[src/rtl/control_pkg.sv]
// Shared encodings for the ARM-subset main control: opcode classes, DP commands,
// ALU operations, condition codes and the extend/register-source selects.
package control_pkg;

   typedef enum logic [1:0] {
      OP_DP  = 2'b00,
      OP_MEM = 2'b01,
      OP_BR  = 2'b10,
      OP_NONE = 2'b11
   } op_e;

   typedef enum logic [3:0] {
      CMD_AND = 4'b0000,
      CMD_EOR = 4'b0001,
      CMD_SUB = 4'b0010,
      CMD_ADD = 4'b0100,
      CMD_CMP = 4'b1010,
      CMD_ORR = 4'b1100,
      CMD_MOV = 4'b1101
   } cmd_e;

   typedef enum logic [2:0] {
      ALU_ADD = 3'b000,
      ALU_SUB = 3'b001,
      ALU_AND = 3'b010,
      ALU_ORR = 3'b011,
      ALU_EOR = 3'b100,
      ALU_MOV = 3'b101
   } alu_e;

   typedef enum logic [3:0] {
      COND_EQ = 4'b0000,
      COND_NE = 4'b0001,
      COND_CS = 4'b0010,
      COND_CC = 4'b0011,
      COND_MI = 4'b0100,
      COND_PL = 4'b0101,
      COND_VS = 4'b0110,
      COND_VC = 4'b0111,
      COND_HI = 4'b1000,
      COND_LS = 4'b1001,
      COND_GE = 4'b1010,
      COND_LT = 4'b1011,
      COND_GT = 4'b1100,
      COND_LE = 4'b1101,
      COND_AL = 4'b1110,
      COND_NV = 4'b1111
   } cond_e;

   localparam logic [1:0] IMM_8  = 2'b00;
   localparam logic [1:0] IMM_12 = 2'b01;
   localparam logic [1:0] IMM_24 = 2'b10;

   localparam logic [1:0] REGSRC_DP  = 2'b00;
   localparam logic [1:0] REGSRC_BR  = 2'b01;
   localparam logic [1:0] REGSRC_STR = 2'b10;

endpackage

[src/rtl/cond_logic.sv]
// NZCV flags register, condition evaluation and gating of architectural writes.
// Flags reflect the last flag-setting instruction whose condition passed.
module cond_logic
   import control_pkg::*;
(
   input  logic       clk,
   input  logic       rst,
   input  logic [3:0] Cond,
   input  logic [3:0] ALUFlags,
   input  logic [1:0] FlagW,
   input  logic       PCS,
   input  logic       RegW,
   input  logic       MemW,
   output logic       PCSrc,
   output logic       RegWrite,
   output logic       MemWrite
);

   logic [1:0] flags_nz;
   logic [1:0] flags_cv;
   logic       n, z, c, v;
   logic       cond_ex;

   assign {n, z} = flags_nz;
   assign {c, v} = flags_cv;

   always_comb begin
      cond_ex = 1'b0;
      case (Cond)
         COND_EQ: cond_ex = z;
         COND_NE: cond_ex = ~z;
         COND_CS: cond_ex = c;
         COND_CC: cond_ex = ~c;
         COND_MI: cond_ex = n;
         COND_PL: cond_ex = ~n;
         COND_VS: cond_ex = v;
         COND_VC: cond_ex = ~v;
         COND_HI: cond_ex = c & ~z;
         COND_LS: cond_ex = ~c | z;
         COND_GE: cond_ex = (n == v);
         COND_LT: cond_ex = (n != v);
         COND_GT: cond_ex = ~z & (n == v);
         COND_LE: cond_ex = z | (n != v);
         COND_AL: cond_ex = 1'b1;
         default: cond_ex = 1'b0;
      endcase
   end

   // NZ and CV halves are written independently so logical ops keep C/V.
   always_ff @(posedge clk or posedge rst) begin
      if (rst) begin
         flags_nz <= 2'b00;
         flags_cv <= 2'b00;
      end else begin
         if (FlagW[1] & cond_ex) flags_nz <= ALUFlags[3:2];
         if (FlagW[0] & cond_ex) flags_cv <= ALUFlags[1:0];
      end
   end

   assign PCSrc    = PCS  & cond_ex;
   assign RegWrite = RegW & cond_ex;
   assign MemWrite = MemW & cond_ex;

endmodule

[src/rtl/control_unit.sv]
// Main decoder for the single-cycle ARM-subset core; conditional gating lives in cond_logic.
// Optional macro CU_ILLEGAL_DETECT_EN adds the IllegalOp output.
module control_unit
   import control_pkg::*;
(
   input  logic       clk,
   input  logic       rst,
   input  logic [1:0] Op,
   input  logic [5:0] Funct,
   input  logic [3:0] Rd,
   input  logic [3:0] Cond,
   input  logic [3:0] ALUFlags,
   output logic [1:0] FlagW,
   output logic       PCS,
   output logic       RegW,
   output logic       MemW,
   output logic       MemtoReg,
   output logic       ALUSrc,
   output logic [1:0] ImmSrc,
   output logic [1:0] RegSrc,
   output logic [2:0] ALUControl,
   output logic       PCSrc,
   output logic       RegWrite,
   output logic       MemWrite
`ifdef CU_ILLEGAL_DETECT_EN
   ,
   output logic       IllegalOp
`endif
);

   logic branch;
   logic is_dp;
   logic is_arith;
   logic cmd_undef;

   always_comb begin
      FlagW      = 2'b00;
      RegW       = 1'b0;
      MemW       = 1'b0;
      MemtoReg   = 1'b0;
      ALUSrc     = 1'b0;
      ImmSrc     = IMM_8;
      RegSrc     = REGSRC_DP;
      ALUControl = ALU_ADD;
      branch     = 1'b0;
      is_dp      = 1'b0;
      is_arith   = 1'b0;
      cmd_undef  = 1'b0;

      case (Op)
         OP_DP: begin
            is_dp  = 1'b1;
            RegW   = 1'b1;
            ALUSrc = Funct[5];
         end
         OP_MEM: begin
            ImmSrc = IMM_12;
            ALUSrc = 1'b1;
            if (Funct[0]) begin
               MemtoReg = 1'b1;
               RegW     = 1'b1;
            end else begin
               RegSrc = REGSRC_STR;
               MemW   = 1'b1;
            end
         end
         OP_BR: begin
            RegSrc = REGSRC_BR;
            ImmSrc = IMM_24;
            ALUSrc = 1'b1;
            branch = 1'b1;
         end
         default: ;
      endcase

      if (is_dp) begin
         case (Funct[4:1])
            CMD_ADD: begin ALUControl = ALU_ADD; is_arith = 1'b1; end
            CMD_SUB: begin ALUControl = ALU_SUB; is_arith = 1'b1; end
            CMD_AND: ALUControl = ALU_AND;
            CMD_ORR: ALUControl = ALU_ORR;
            CMD_EOR: ALUControl = ALU_EOR;
            CMD_MOV: ALUControl = ALU_MOV;
            // CMP only sets flags, so the register write is dropped.
            CMD_CMP: begin
               ALUControl = ALU_SUB;
               is_arith   = 1'b1;
               RegW       = 1'b0;
            end
            default: begin
               ALUControl = ALU_ADD;
               RegW       = 1'b0;
               cmd_undef  = 1'b1;
            end
         endcase
         FlagW = {Funct[0], Funct[0] & is_arith};
      end
   end

   assign PCS = branch | ((Rd == 4'hF) & RegW);

`ifdef CU_ILLEGAL_DETECT_EN
   assign IllegalOp = (Op == OP_NONE) | cmd_undef;
`else
   logic unused_undef;
   assign unused_undef = cmd_undef;
`endif

   cond_logic u_cond_logic (
      .clk      (clk),
      .rst      (rst),
      .Cond     (Cond),
      .ALUFlags (ALUFlags),
      .FlagW    (FlagW),
      .PCS      (PCS),
      .RegW     (RegW),
      .MemW     (MemW),
      .PCSrc    (PCSrc),
      .RegWrite (RegWrite),
      .MemWrite (MemWrite)
   );

endmodule

[config.mk]
export PLATFORM = ihp-sg13g2
export DESIGN_NAME = control_unit
export DESIGN_NICKNAME = d
export VERILOG_FILES = /design/src/rtl/control_pkg.sv /design/src/rtl/cond_logic.sv /design/src/rtl/control_unit.sv
export SDC_FILE = /design/constraint.sdc
export NUM_CORES = 1
export LEC_CHECK = 0
export BUFFER_PORTS_ARGS = -buffer_cell sg13g2_buf_2
export CORE_AREA = 24 24 87 90
export CTS_CLUSTER_SIZE = 4
export DETAILED_ROUTE_END_ITERATION = 16
export DIE_AREA = 0 0 111 114
export PLACE_DENSITY = 0.44
export SETUP_SLACK_MARGIN = 0.1
export SLEW_MARGIN = 20
export SYNTH_ARGS = -nofsm -noshare
export SYNTH_HDL_FRONTEND = slang
export SYNTH_SLANG_ARGS = --single-unit
[constraint.sdc]
create_clock -name clk -period 1.3 [get_ports clk]
set_input_delay 0.13 -clock clk [delete_from_list [all_inputs] [get_ports clk]]
set_output_delay 0.13 -clock clk [all_outputs]
set_load 0.01 [all_outputs]
; ---- Word level (Yosys, flattened, before mapping)
; Index checks and enable logic that the tools add are counted.
[totals]
regBits = 4
in_bits = 22
out_inout_bits = 17
wordCells = 69
[classes]
n_eq_ne = 25
mux = 19
bitwise_logic = 16
n_reduce_logical = 7
[ops]
columns = op, n
row1 = equality test 4 bit (second input constant), 11
row2 = equality test 4 x 3 -> 1 bit (second input constant), 5
row3 = case mux 1 bit (15 select lines), 1
row4 = case mux 3 bit (5 select lines), 1
row5 = equality test 4 x 2 -> 1 bit (second input constant), 3
row6 = two-way mux 1 bit, 10
row7 = bitwise AND 1 bit, 9
row8 = equality test 4 x 1 -> 1 bit (second input constant), 2
row9 = logical NOT 4 bit, 2
row10 = case mux 2 bit (2 select lines), 2
row11 = OR reduction 6 bit, 1
row12 = two-way mux 2 bit, 2
row13 = inverter 1 bit, 4
row14 = case mux 1 bit (2 select lines), 2
row15 = OR reduction 2 bit, 2
row16 = two-way mux 3 bit, 1
row17 = OR 1 bit, 3
row18 = OR reduction 3 bit, 1
row19 = equality test 2 x 1 -> 1 bit (second input constant), 1
row20 = equality test 2 bit (second input constant), 1
row21 = logical NOT 2 bit, 1
row22 = equality test 1 bit, 1
row23 = != test 1 bit, 1

; ---- Depth between registers and ports, before layout
; Gate-level depths: netlist of run 1.
[logic_depth]
depth_word = 7
mapped_depth = 6
ltp_nobuf = 6

; ---- Hierarchy
; Synthesis of run 1 repeated with hierarchy kept, for this count alone.
[hier_totals]
hier_cells = 120
area_unflattened_um2 = 1358.8
[by_module_without_submodules]
columns = module, instances, cells_per_inst, area_per_inst_um2, seq_area_each_um2
row1 = cond_logic, 1, 86, 1052.2, 196.0
row2 = control_unit, 1, 34, 306.6, 0.0

; ---- Worst setup path after synthesis of run 1
; OpenSTA, ideal clock, no wires.
[synth_path]
path_type = register -> register
from = register u_cond_logic.flags_cv[0]
to = register u_cond_logic.flags_nz[0]
setup_ns = 0.123
arrival_ns = 0.985
t_required_ns = 1.177
path_slack_ns = 0.191
stages_incl_launch_ff = 7
path_buffers = 0
period_less_slack_ns = 1.109
cell_sequence = dfrbpq_1 xor2_1 nor4_2 or4_1 nand4_1 nand2_1 mux2_2
[synth_between]
elab_chain_len = 4
elab_cells_between_ends = 7
classes_between = 2 x eq/ne / 1 x mux / 4 x bitwise
[synth_rtl]
columns = element, line
row1 = from (decl), cond_logic.sv:20  ; logic [1:0] flags_cv;
row2 = from (signal assigned), cond_logic.sv:56  ; if (FlagW[0] & cond_ex) flags_cv <= ALUFlags[1:0];
row3 = != test 1 bit or equality test 1 bit (tied branches), --
row4 = OR 1 bit or bitwise AND 1 bit (tied branches), "cond_logic.sv:43, cond_logic.sv:42"
row5 = case mux 1 bit (15 select lines) *, cond_logic.sv:29  ; case (Cond)
row6 = bitwise AND 1 bit *, cond_logic.sv:55  ; if (FlagW[1] & cond_ex) flags_nz <= ALUFlags[3:2];
row7 = to (signal assigned), cond_logic.sv:55
row8 = to (decl), cond_logic.sv:19  ; logic [1:0] flags_nz;
; Every way passes the cells marked *; elsewhere a longest branch is shown, timed or not.
; A chain may end at the register's enable or synchronous reset.

; ---- Worst setup path in the final report of run 1
[layout_path]
from = register u_cond_logic.flags_cv[0]
to = output RegWrite
[layout_between]
elab_chain_len = 4
elab_cells_between_ends = 7
classes_between = 2 x eq/ne / 1 x mux / 4 x bitwise
[layout_rtl]
columns = element, line
row1 = != test 1 bit or equality test 1 bit (tied branches), --
row2 = OR 1 bit or bitwise AND 1 bit (tied branches), "cond_logic.sv:43, cond_logic.sv:42"
row3 = case mux 1 bit (15 select lines) *, cond_logic.sv:29
row4 = bitwise AND 1 bit *, cond_logic.sv:61  ; assign RegWrite = RegW & cond_ex;
row5 = to (decl), control_unit.sv:23  ; output logic RegWrite,
; Marked as above.

==> impl_metrics.json, run 1 <==
{
  "antenna_found_initial": 0,
  "tns_ps": 0,
  "worstSetupPathType": "reg -> out",
  "totalWireLength_mm": 2.768,
  "cts_inserted_buffers": 3,
  "final_hold_viol_count": 0,
  "report.final.slew_viol_count": 0,
  "critPathMaxFanout": 5,
  "rows": 16,
  "grt_max_degree": 8,
  "period_share": 0.9686,
  "avgSynthCellArea_sq_um": 12.64,
  "nets": 138,
  "clock_path_buffers": 2,
  "wire_per_inst_um": 24.28,
  "drive_above_1_share": 0.4474,
  "wl_metal3_mm": 1.185,
  "grt_pass1_wl_mm": 3.974,
  "r2r_slack_ps": 50,
  "vias": 578,
  "synth-simple-area-share": 0.4084,
  "crit_required_ps": 1170,
  "critPathCaptureType": "output port",
  "use_metal4": 0,
  "io_pins": 39,
  "postSynthCellCount": 65,
  "setup_viol": 0,
  "grtUsageTotal": 0.03024,
  "groute.layer.metal3.usage": 0.04831,
  "worstHoldPathType": "in -> reg",
  "yosysWarnings": 1,
  "taps": 0,
  "use_metal2": 0.07636,
  "htree_levels": 1,
  "ys_types": 24,
  "worstSetupStartpointType": "flop",
  "synth_comb_area_leader": "simple AND/OR/NAND/NOR gates",
  "tightest_slew_ps": 199.7,
  "maxCapViolCount": 0,
  "via_per_inst": 5.070,
  "start_util": 0.2161,
  "slew_headroom": 0.9203,
  "synth_nets": 87,
  "coreArea_sq_mm": 0.003803,
  "r2r_cells": 9,
  "rsz0062_at_grt": "yes",
  "fin_crit_ps": 1259,
  "netlist_area_sq_um": 821.9,
  "crit_arrival_ps": 1130,
  "finalInstanceArea_sq_mm": 0.001270,
  "seq_area_sq_um": 199.6,
  "dr.pass1.iters": 4,
  "die_w_um": 111,
  "die_y_um": 114,
  "insertion_delay_ps": 140,
  "power_density_mw_per_mm2": 437.1,
  "fmax_mhz": 794.2,
  "port_buffers": 38,
  "synth-compound-area-share": 0.08605,
  "cts_hold_buf": 0,
  "hold_depth": 2,
  "cellLeakagePower_uw": 0.1596,
  "grt_pass1_vias": 624,
  "synthMuxAreaShare": 0.1435,
  "final_antenna_net_count": 0,
  "synth_xor_area_frac": 0.05298,
  "grt-busiest-layer": "Metal2",
  "drc": 0,
  "dpl.hpwl_mm": 2.398,
  "status": "complete, no violations",
  "gr-total-overflow": 0,
  "ir_worst_vdd_uv": 1815,
  "cts_num_sinks": 4,
  "finalPower_uw": 555.2,
  "cts_tree": "done",
  "drtIter0Drc": 25,
  "area_growth_pct": 54.53,
  "drv_fanout": 0,
  "multiInputGateArea_sq_um": 575.2,
  "cts-root-buf": "buf_2",
  "dieArea_sq_mm": 0.01265,
  "path_clk_slew_ps": 30,
  "fillers": 290,
  "place_area_sq_mm": 0.001159,
  "diodes": 0,
  "route.metal4.wl_um": 6,
  "ys_ff_latch": 4,
  "gp_congestion": 0.5373,
  "wl_metal2_mm": 1.576,
  "skew_ps": 1.428,
  "yosysSeqAreaShare": 0.2384
}
Yosys cell counts:
cell	count	share of area
nand3_1	1	0.011
and2_1	7	0.077
mux4_1	1	0.046
a21oi_1	4	0.044
nor4_2	1	0.026
inv_1	8	0.053
nor4_1	1	0.013
o21ai_1	1	0.011
or4_1	1	0.018
a22oi_1	1	0.013
nand2_1	6	0.053
mux2_2	4	0.097
or2_1	2	0.022
nand3b_1	1	0.015
xor2_1	2	0.035
nor2b_1	6	0.066
nand2b_1	1	0.011
xnor2_1	1	0.018
a221oi_1	1	0.018
nor3_1	3	0.033
nand4_1	2	0.026
buf_1	2	0.018
dfrbpq_1	4	0.24
nor2_1	4	0.035
registers in the layout, indices dropped and copies added, names as in the netlist:
signal and flops:
u_cond_logic.flags_nz 2, u_cond_logic.flags_cv 2
where the power goes:
part	switching (uW)	internal [uW]
clock network	31.6	45.0
logic	93.8	138
registers	23.2	224
kinds of logic (layout without fill, tap and decap cells):
logic type	count (synthesis)	in the layout
flip-flops	4	4
multiplexers	5	5
XOR/XNOR	3	3
buffers and inverters	10	59
AO/OA/AOI/OAI	7	7
AND/OR/NAND/NOR	36	36
final timing paths:
kind | from | end
min in group asynchronous | rst | u_cond_logic.flags_cv[0]
min | ALUFlags[1] | u_cond_logic.flags_cv[1]
max reg2reg | u_cond_logic.flags_cv[0] | u_cond_logic.flags_nz[1]
min reg2reg | u_cond_logic.flags_cv[1] | u_cond_logic.flags_cv[1]
max in group asynchronous | rst | u_cond_logic.flags_nz[0]
max | u_cond_logic.flags_cv[0] | RegWrite
layout by cell type, fill, tap and decap left out, drive strengths merged:
cell type | Yosys | layout
buf | 2 | 51
inv | 8 | 8
and2 | 7 | 7
nor2b | 6 | 6
nand2 | 6 | 6
a21oi | 4 | 4
nor2 | 4 | 4
mux2 | 4 | 4
dfrbpq | 4 | 4
nor3 | 3 | 3
xor2 | 2 | 2
nand4 | 2 | 2
or2 | 2 | 2
nor4 | 2 | 2
nand3 | 1 | 1
nand3b | 1 | 1
mux4 | 1 | 1
xnor2 | 1 | 1
nand2b | 1 | 1
or4 | 1 | 1
o21ai | 1 | 1
a22oi | 1 | 1
a221oi | 1 | 1
worst max-delay path: stages (launching register included):
cell      delay [ps]
dfrbpq_2         190
xor2_1           160
buf_1            110
nand3_1           80
nand3b_1          60
nand4_1          130
buf_4            110
and2_1            70
buf_2             80
per-stage QoR:
| stage | utilization | std cells | setup WS [ps] | hold WS, ps |
|---|---|---|---|---|
| final | 0.3340 | 114 | 40.86 | 196.0 |
| after global routing | 0.3340 | 114 | -90.32 | 184.0 |
| after CTS | 0.3263 | 111 | 59.94 | 192.1 |
| after detailed placement | 0.3049 | 102 | -5.481 | 336.2 |
| after global placement | 0.3049 | 102 | 28.32 | 335.4 |
| after floorplan | - | 65 | 191.5 | 273.6 |
final cells by class:
class	count	area share
Clock buffer	3	0.02143
Inverter	8	0.03429
Multi-Input combinational cell	51	0.4529
Sequential cell	4	0.1571
Timing Repair Buffer	48	0.3343
metal layers:
metal / vias to the layer above / part of all wire
Metal1: 324 / -
Metal2: 252 / 0.57
Metal3: 2 / 0.43
Metal4: 0 / 0.0022
Metal5: - / 0
timing repair:
action / in CTS / in global routing
endpoints found under the setup margin: 7 / 7
gates resized for setup: 2 / 2
setup buffers: 6 / 3
pin swaps: 4 / 1
Note: power is estimated with default switching activity, not from simulation.
==> run 2, diff against run 1 <==
--- a/config.mk
+++ b/config.mk
@@ -5,12 +5,13 @@
 export SDC_FILE = /design/constraint.sdc
 export NUM_CORES = 1
 export LEC_CHECK = 0
-export BUFFER_PORTS_ARGS = -buffer_cell sg13g2_buf_2
+export BUFFER_PORTS_ARGS = -buffer_cell sg13g2_buf_1
 export CORE_AREA = 24 24 87 90
 export CTS_CLUSTER_SIZE = 4
 export DETAILED_ROUTE_END_ITERATION = 16
 export DIE_AREA = 0 0 111 114
 export PLACE_DENSITY = 0.44
+export RECOVER_POWER = 25
 export SETUP_SLACK_MARGIN = 0.1
 export SLEW_MARGIN = 20
 export SYNTH_ARGS = -nofsm -noshare
==> impl_metrics.json, run 2 (synthesis results as in run 1) <==
{
  "taps": 0,
  "via_per_inst": 4.847,
  "nets": 135,
  "clock_path_buffers": 2,
  "worstPathCellList": "xor2_1 -> nor4_2 -> or4_1 -> nand4_1 -> buf_2 -> and2_1 -> buf_2",
  "gp_congestion": 0.5394,
  "worstSetupStartpointType": "flop",
  "worstSetupPathType": "reg -> out",
  "rows": 16,
  "io_pins": 39,
  "critPathCaptureType": "output port",
  "hold-worst-slack_ps": 198.7,
  "fin_crit_ps": 1234,
  "status": "complete, no violations",
  "setup_viol": 0,
  "port_buffers": 38,
  "drc": 0,
  "cts_num_sinks": 4,
  "cts_tree": "done",
  "instances_no_fill": 111,
  "largest_registers": "u_cond_logic.flags_cv: 2 flops, u_cond_logic.flags_nz: 2 flops",
  "report.final.slew_viol_count": 0,
  "cts-root-buf": "buf_2",
  "wire_per_inst_um": 23.85,
  "final_util": 0.3096,
  "grt_max_degree": 8,
  "totalWireLength_mm": 2.647,
  "grt_pass1_vias": 569,
  "crit_required_ps": 1170,
  "die_w_um": 111,
  "dp_worst_setup_slack_ps": -11.81,
  "fillers": 287,
  "dieArea_sq_mm": 0.01265,
  "dr.pass1.iters": 4,
  "rsz0062_at_grt": "yes",
  "grtUsageTotal": 0.02892,
  "max_stage_delay_ps": 190,
  "htree_levels": 1,
  "cts_inserted_buffers": 3,
  "drv_fanout": 0,
  "period_share": 0.9490,
  "drtIter0Drc": 25,
  "cpLargestDelayFamily": "simple AND/OR/NAND/NOR gates",
  "ir_worst_vdd_uv": 5079,
  "slew_headroom": 0.9168,
  "grt_pass1_wl_mm": 3.794,
  "antenna_found_initial": 0,
  "path_common_cell": "buf_2",
  "drive_above_1_share": 0.1351,
  "vias": 538,
  "final_hold_viol_count": 0,
  "fin_ws_ps": 66.27,
  "die_y_um": 114,
  "maxCapViolCount": 0,
  "start_util": 0.2161,
  "layout_commonest_cell": "buf_1",
  "cellLeakagePower_uw": 0.1627,
  "coreArea_sq_mm": 0.003803,
  "path_buf_inv": 2,
  "final_antenna_net_count": 0,
  "fmax_mhz": 810.6,
  "crit_arrival_ps": 1100,
  "area_growth_pct": 43.27,
  "diodes": 0,
  "path_clk_slew_ps": 30,
  "layout_common_cells": "42 x buf_1, 8 x inv_1, 7 x and2_1",
  "cp_slowest_cell": "dfrbpq_2",
  "skew_ps": 0.03851,
  "placed_cells": 103,
  "tightest_slew_ps": 208.5,
  "critPathMaxFanout": 3,
  "dpl.hpwl_mm": 2.384,
  "gr-total-overflow": 0,
  "cts_hold_buf": 0,
  "insertion_delay_ps": 130,
  "worstHoldPathType": "in -> reg",
  "power_density_mw_per_mm2": 437.3
}
==> run 2: final timing paths <==
check | depth (start not counted) | slack [ps] | start | to
min in group asynchronous | 2 | 260 | rst | u_cond_logic.flags_cv[0]
max in group asynchronous | 2 | 1020 | rst | u_cond_logic.flags_nz[0]
worst max register to register | 8 | 80 | u_cond_logic.flags_nz[1] | u_cond_logic.flags_nz[1]
worst max-delay path | 7 | 70 | u_cond_logic.flags_nz[1] | MemWrite
worst min register to register | 1 | 360 | u_cond_logic.flags_cv[1] | u_cond_logic.flags_cv[1]
worst min-delay path | 2 | 200 | ALUFlags[1] | u_cond_logic.flags_cv[1]
==> run 2: through the flow <==
step,total power [uW],setup TNS [ps],area [sq um]
after floorplan,356.3,0,821.9
after global placement,418.6,0,1098
after detailed placement,417.1,-27.03,1098
after CTS,507.7,0,1156
after global routing,553.5,-295.4,1178
final,515.0,0,1178
==> run 2: area by class of cell <==
type | instances | area (sq um) | share of cell area
clock buffer | 3 | 27.22 | 0.02311
inverter | 8 | 43.55 | 0.03698
multi-input combinational | 51 | 575.2 | 0.4884
sequential | 4 | 199.6 | 0.1695
timing repair buffer | 45 | 332.0 | 0.2820
==> run 2: timing repair <==
item | in CTS | in global routing
setup buffers | 3 | 2
pin swaps | 4 | 0
gates resized for setup | 4 | 2
setup endpoints to repair | 7 | 7
==> run 2: routing by layer <==
metal | routed length (um) | global-route usage | up-vias
Metal1 | - | - | 317
Metal2 | 1556 | 0.07790 | 219
Metal3 | 1086 | 0.04263 | 2
Metal4 | 3 | 0 | 0
Metal5 | 0 | 0 | -
==> run 2: power by group <==
group / total (uW) / switching [uW] / internal (uW)
Sequential: 246 / 22.1 / 224
Combinational: 196 / 84.6 / 111
Clock: 73.0 / 27.9 / 44.9
Total: 515 / 135 / 380
==> run 3, diff against run 2 <==
--- a/config.mk
+++ b/config.mk
@@ -5,12 +5,13 @@
 export SDC_FILE = /design/constraint.sdc
 export NUM_CORES = 1
 export LEC_CHECK = 0
+export ABC_AREA = 1
 export BUFFER_PORTS_ARGS = -buffer_cell sg13g2_buf_1
 export CORE_AREA = 24 24 87 90
 export CTS_CLUSTER_SIZE = 4
 export DETAILED_ROUTE_END_ITERATION = 16
 export DIE_AREA = 0 0 111 114
-export PLACE_DENSITY = 0.44
+export PLACE_DENSITY = 0.54
 export RECOVER_POWER = 25
 export SETUP_SLACK_MARGIN = 0.1
 export SLEW_MARGIN = 20
==> impl_metrics.json, run 3 <==
{
  "vias": 647,
  "setup_viol": 0,
  "layout_commonest_cell": "buf_1",
  "worstSetupStartpointType": "flop",
  "start_util": 0.2562,
  "die_y_um": 114,
  "synth-main-ff-cell": "dfrbpq_1",
  "final_antenna_net_count": 0,
  "critPathCaptureType": "output port",
  "finalPower_uw": 454.7,
  "port_buffers": 38,
  "grt_max_degree": 7,
  "taps": 0,
  "seq_power_share": 0.497,
  "cpLargestDelayFamily": "simple AND/OR/NAND/NOR gates",
  "internal_power_uw": 314.9,
  "cts_num_sinks": 4,
  "wire_per_inst_um": 20.24,
  "fmax_mhz": 908.7,
  "dp_worst_setup_slack_ps": 187.6,
  "rsz0062_at_grt": "yes",
  "cts-root-buf": "buf_2",
  "layout_common_cells": "40 x buf_1, 21 x nand2_1, 20 x inv_1",
  "synth_common_cells": "23 x nand2_1, 20 x inv_1, 14 x nand3_1, 10 x nand2_2, 6 x a21oi_1",
  "yosysMostFrequentCell": "nand2_1",
  "swShare": 0.3070,
  "grt_pass1_vias": 675,
  "grtUsageTotal": 0.03246,
  "report.final.slew_viol_count": 0,
  "cts_inserted_buffers": 3,
  "nets": 164,
  "antenna_found_initial": 0,
  "coreArea_sq_mm": 0.003803,
  "multiInputGateArea_sq_um": 656.8,
  "fin_ws_ps": 199.5,
  "cts_hold_buf": 0,
  "dpl.hpwl_mm": 2.563,
  "via_per_inst": 4.621,
  "slew_headroom": 0.9361,
  "insertion_delay_ps": 130,
  "clock_path_buffers": 2,
  "synth_nets": 120,
  "crit_arrival_ps": 970,
  "diodes": 0,
  "totalWireLength_mm": 2.834,
  "crit_required_ps": 1170,
  "yosys.area.top_type": "dfrbpq_1",
  "area_growth_pct": 33.71,
  "fin_crit_ps": 1101,
  "clockPowerShare": 0.162,
  "placed_cells": 134,
  "worstHoldPathType": "in -> reg",
  "path_clk_slew_ps": 30,
  "die_w_um": 111,
  "cellLeakagePower_uw": 0.1541,
  "dr.pass1.iters": 3,
  "status": "complete, no violations",
  "worstSetupPathType": "reg -> out",
  "switchingPower_uw": 139.6,
  "fillers": 296,
  "final_hold_viol_count": 0,
  "drv_fanout": 0,
  "netlist_area_sq_um": 974.3,
  "path_common_cell": "nand2_1",
  "drc": 0,
  "postSynthCellCount": 98,
  "final_util": 0.3426,
  "rows": 16,
  "synth_area_leaders": "dfrbpq_1 20%, nand2_1 17%, nand3_1 13%, inv_1 11%, nand2_2 11%",
  "avgSynthCellArea_sq_um": 9.942,
  "ir_worst_vdd_uv": 5122,
  "dieArea_sq_mm": 0.01265,
  "htree_levels": 1,
  "combPwrFrac": 0.341,
  "max_stage_delay_ps": 210,
  "worstPathCellList": "inv_1 -> nand2_1 -> nand2_1 -> nand2_1 -> nand3_1 -> a21oi_2 -> nand2_2 -> nand2_2 -> and2_1 -> buf_1",
  "power_density_mw_per_mm2": 349.0,
  "largest_registers": "u_cond_logic.flags_cv: 2 flops, u_cond_logic.flags_nz: 2 flops",
  "gp_congestion": 0.5332,
  "cts_tree": "done",
  "path_buf_inv": 2,
  "maxCapViolCount": 0,
  "seq_area_sq_um": 199.6,
  "ys_types": 18,
  "gr-total-overflow": 0,
  "tightest_slew_ps": 160.2,
  "ys_ff_latch": 4,
  "period_share": 0.8466,
  "drive_above_1_share": 0.1714,
  "grt_pass1_wl_mm": 4.334,
  "critPathMaxFanout": 5,
  "cp_slowest_cell": "dfrbpq_2",
  "instances_no_fill": 140,
  "drtIter0Drc": 53,
  "skew_ps": 1.369,
  "yosysSeqAreaShare": 0.2011,
  "tns_ps": 0,
  "io_pins": 39,
  "yosysWarnings": 1,
  "synth_top_area_frac": 0.2011
}
-- run 3: cell types whose count changed in the layout (fill, tap and decap cells not counted), sizes merged, moves of 5 or more --
cell   previous run  this run
and2              7         2
nor2b             6         0
nand3             1        14
nand2             6        33
inv               8        21
-- run 3: power by group through the flow --
stage | Sequential, uW | Clock (uW) | Combinational (uW)
after floorplan | 219 | 0 | 98.4
after global placement | 226 | 0 | 144
after detailed placement | 226 | 0 | 146
after CTS | 224 | 75.9 | 148
after global routing | 231 | 84.2 | 179
final | 226 | 73.8 | 155
-- run 3: per-layer routing --
| metal | vias to the layer above | track usage | routed length [um] |
|---|---|---|---|
| Metal5 | - | 0 | 0 |
| Metal4 | 0 | 0 | 21 |
| Metal3 | 2 | 0.04206 | 1129 |
| Metal2 | 253 | 0.09526 | 1683 |
| Metal1 | 392 | - | - |
-- run 3: cell type report --
class / instances / share of cell area
Multi-Input combinational cell: 71 / 0.5042
Timing Repair Buffer: 41 / 0.2298
Sequential cell: 4 / 0.1532
Inverter: 21 / 0.09192
Clock buffer: 3 / 0.02089
-- run 3: worst paths after layout --
path | start | to | slack [ps] | cells after the start
max | u_cond_logic.flags_nz[1] | RegWrite | 200 | 10
min | ALUFlags[0] | u_cond_logic.flags_cv[0] | 160 | 3
max reg2reg | u_cond_logic.flags_nz[1] | u_cond_logic.flags_nz[1] | 230 | 11
min reg2reg | u_cond_logic.flags_cv[1] | u_cond_logic.flags_cv[1] | 300 | 2
max in group asynchronous | rst | u_cond_logic.flags_nz[0] | 1020 | 2
min in group asynchronous | rst | u_cond_logic.flags_cv[0] | 260 | 2
-- run 3: metrics by stage --
stage	hold WS, ps	cell area, sq um
4_1_cts	161.5	1270
6_report	162.3	1303
3_3_place_gp	295.7	1236
3_5_place_dp	293.3	1236
2_1_floorplan	236.6	974.3
5_1_grt	172.0	1303
-- run 3: worst min-delay path: stages --
cell and delay, ps:
buf_1 50, nand3_1 40, nand2_1 40
-- run 3: logic make-up after synthesis --
logic type | synth area share
simple gates | 0.5419
flops | 0.2011
buf+inv | 0.1378
compound gates | 0.1043
xor+xnor | 0.01490
-- run 3: repair_timing --
item,CTS,global route
gates resized for setup,0,6
setup buffers,1,2
endpoints found under the setup margin,2,7
pin swaps,0,0
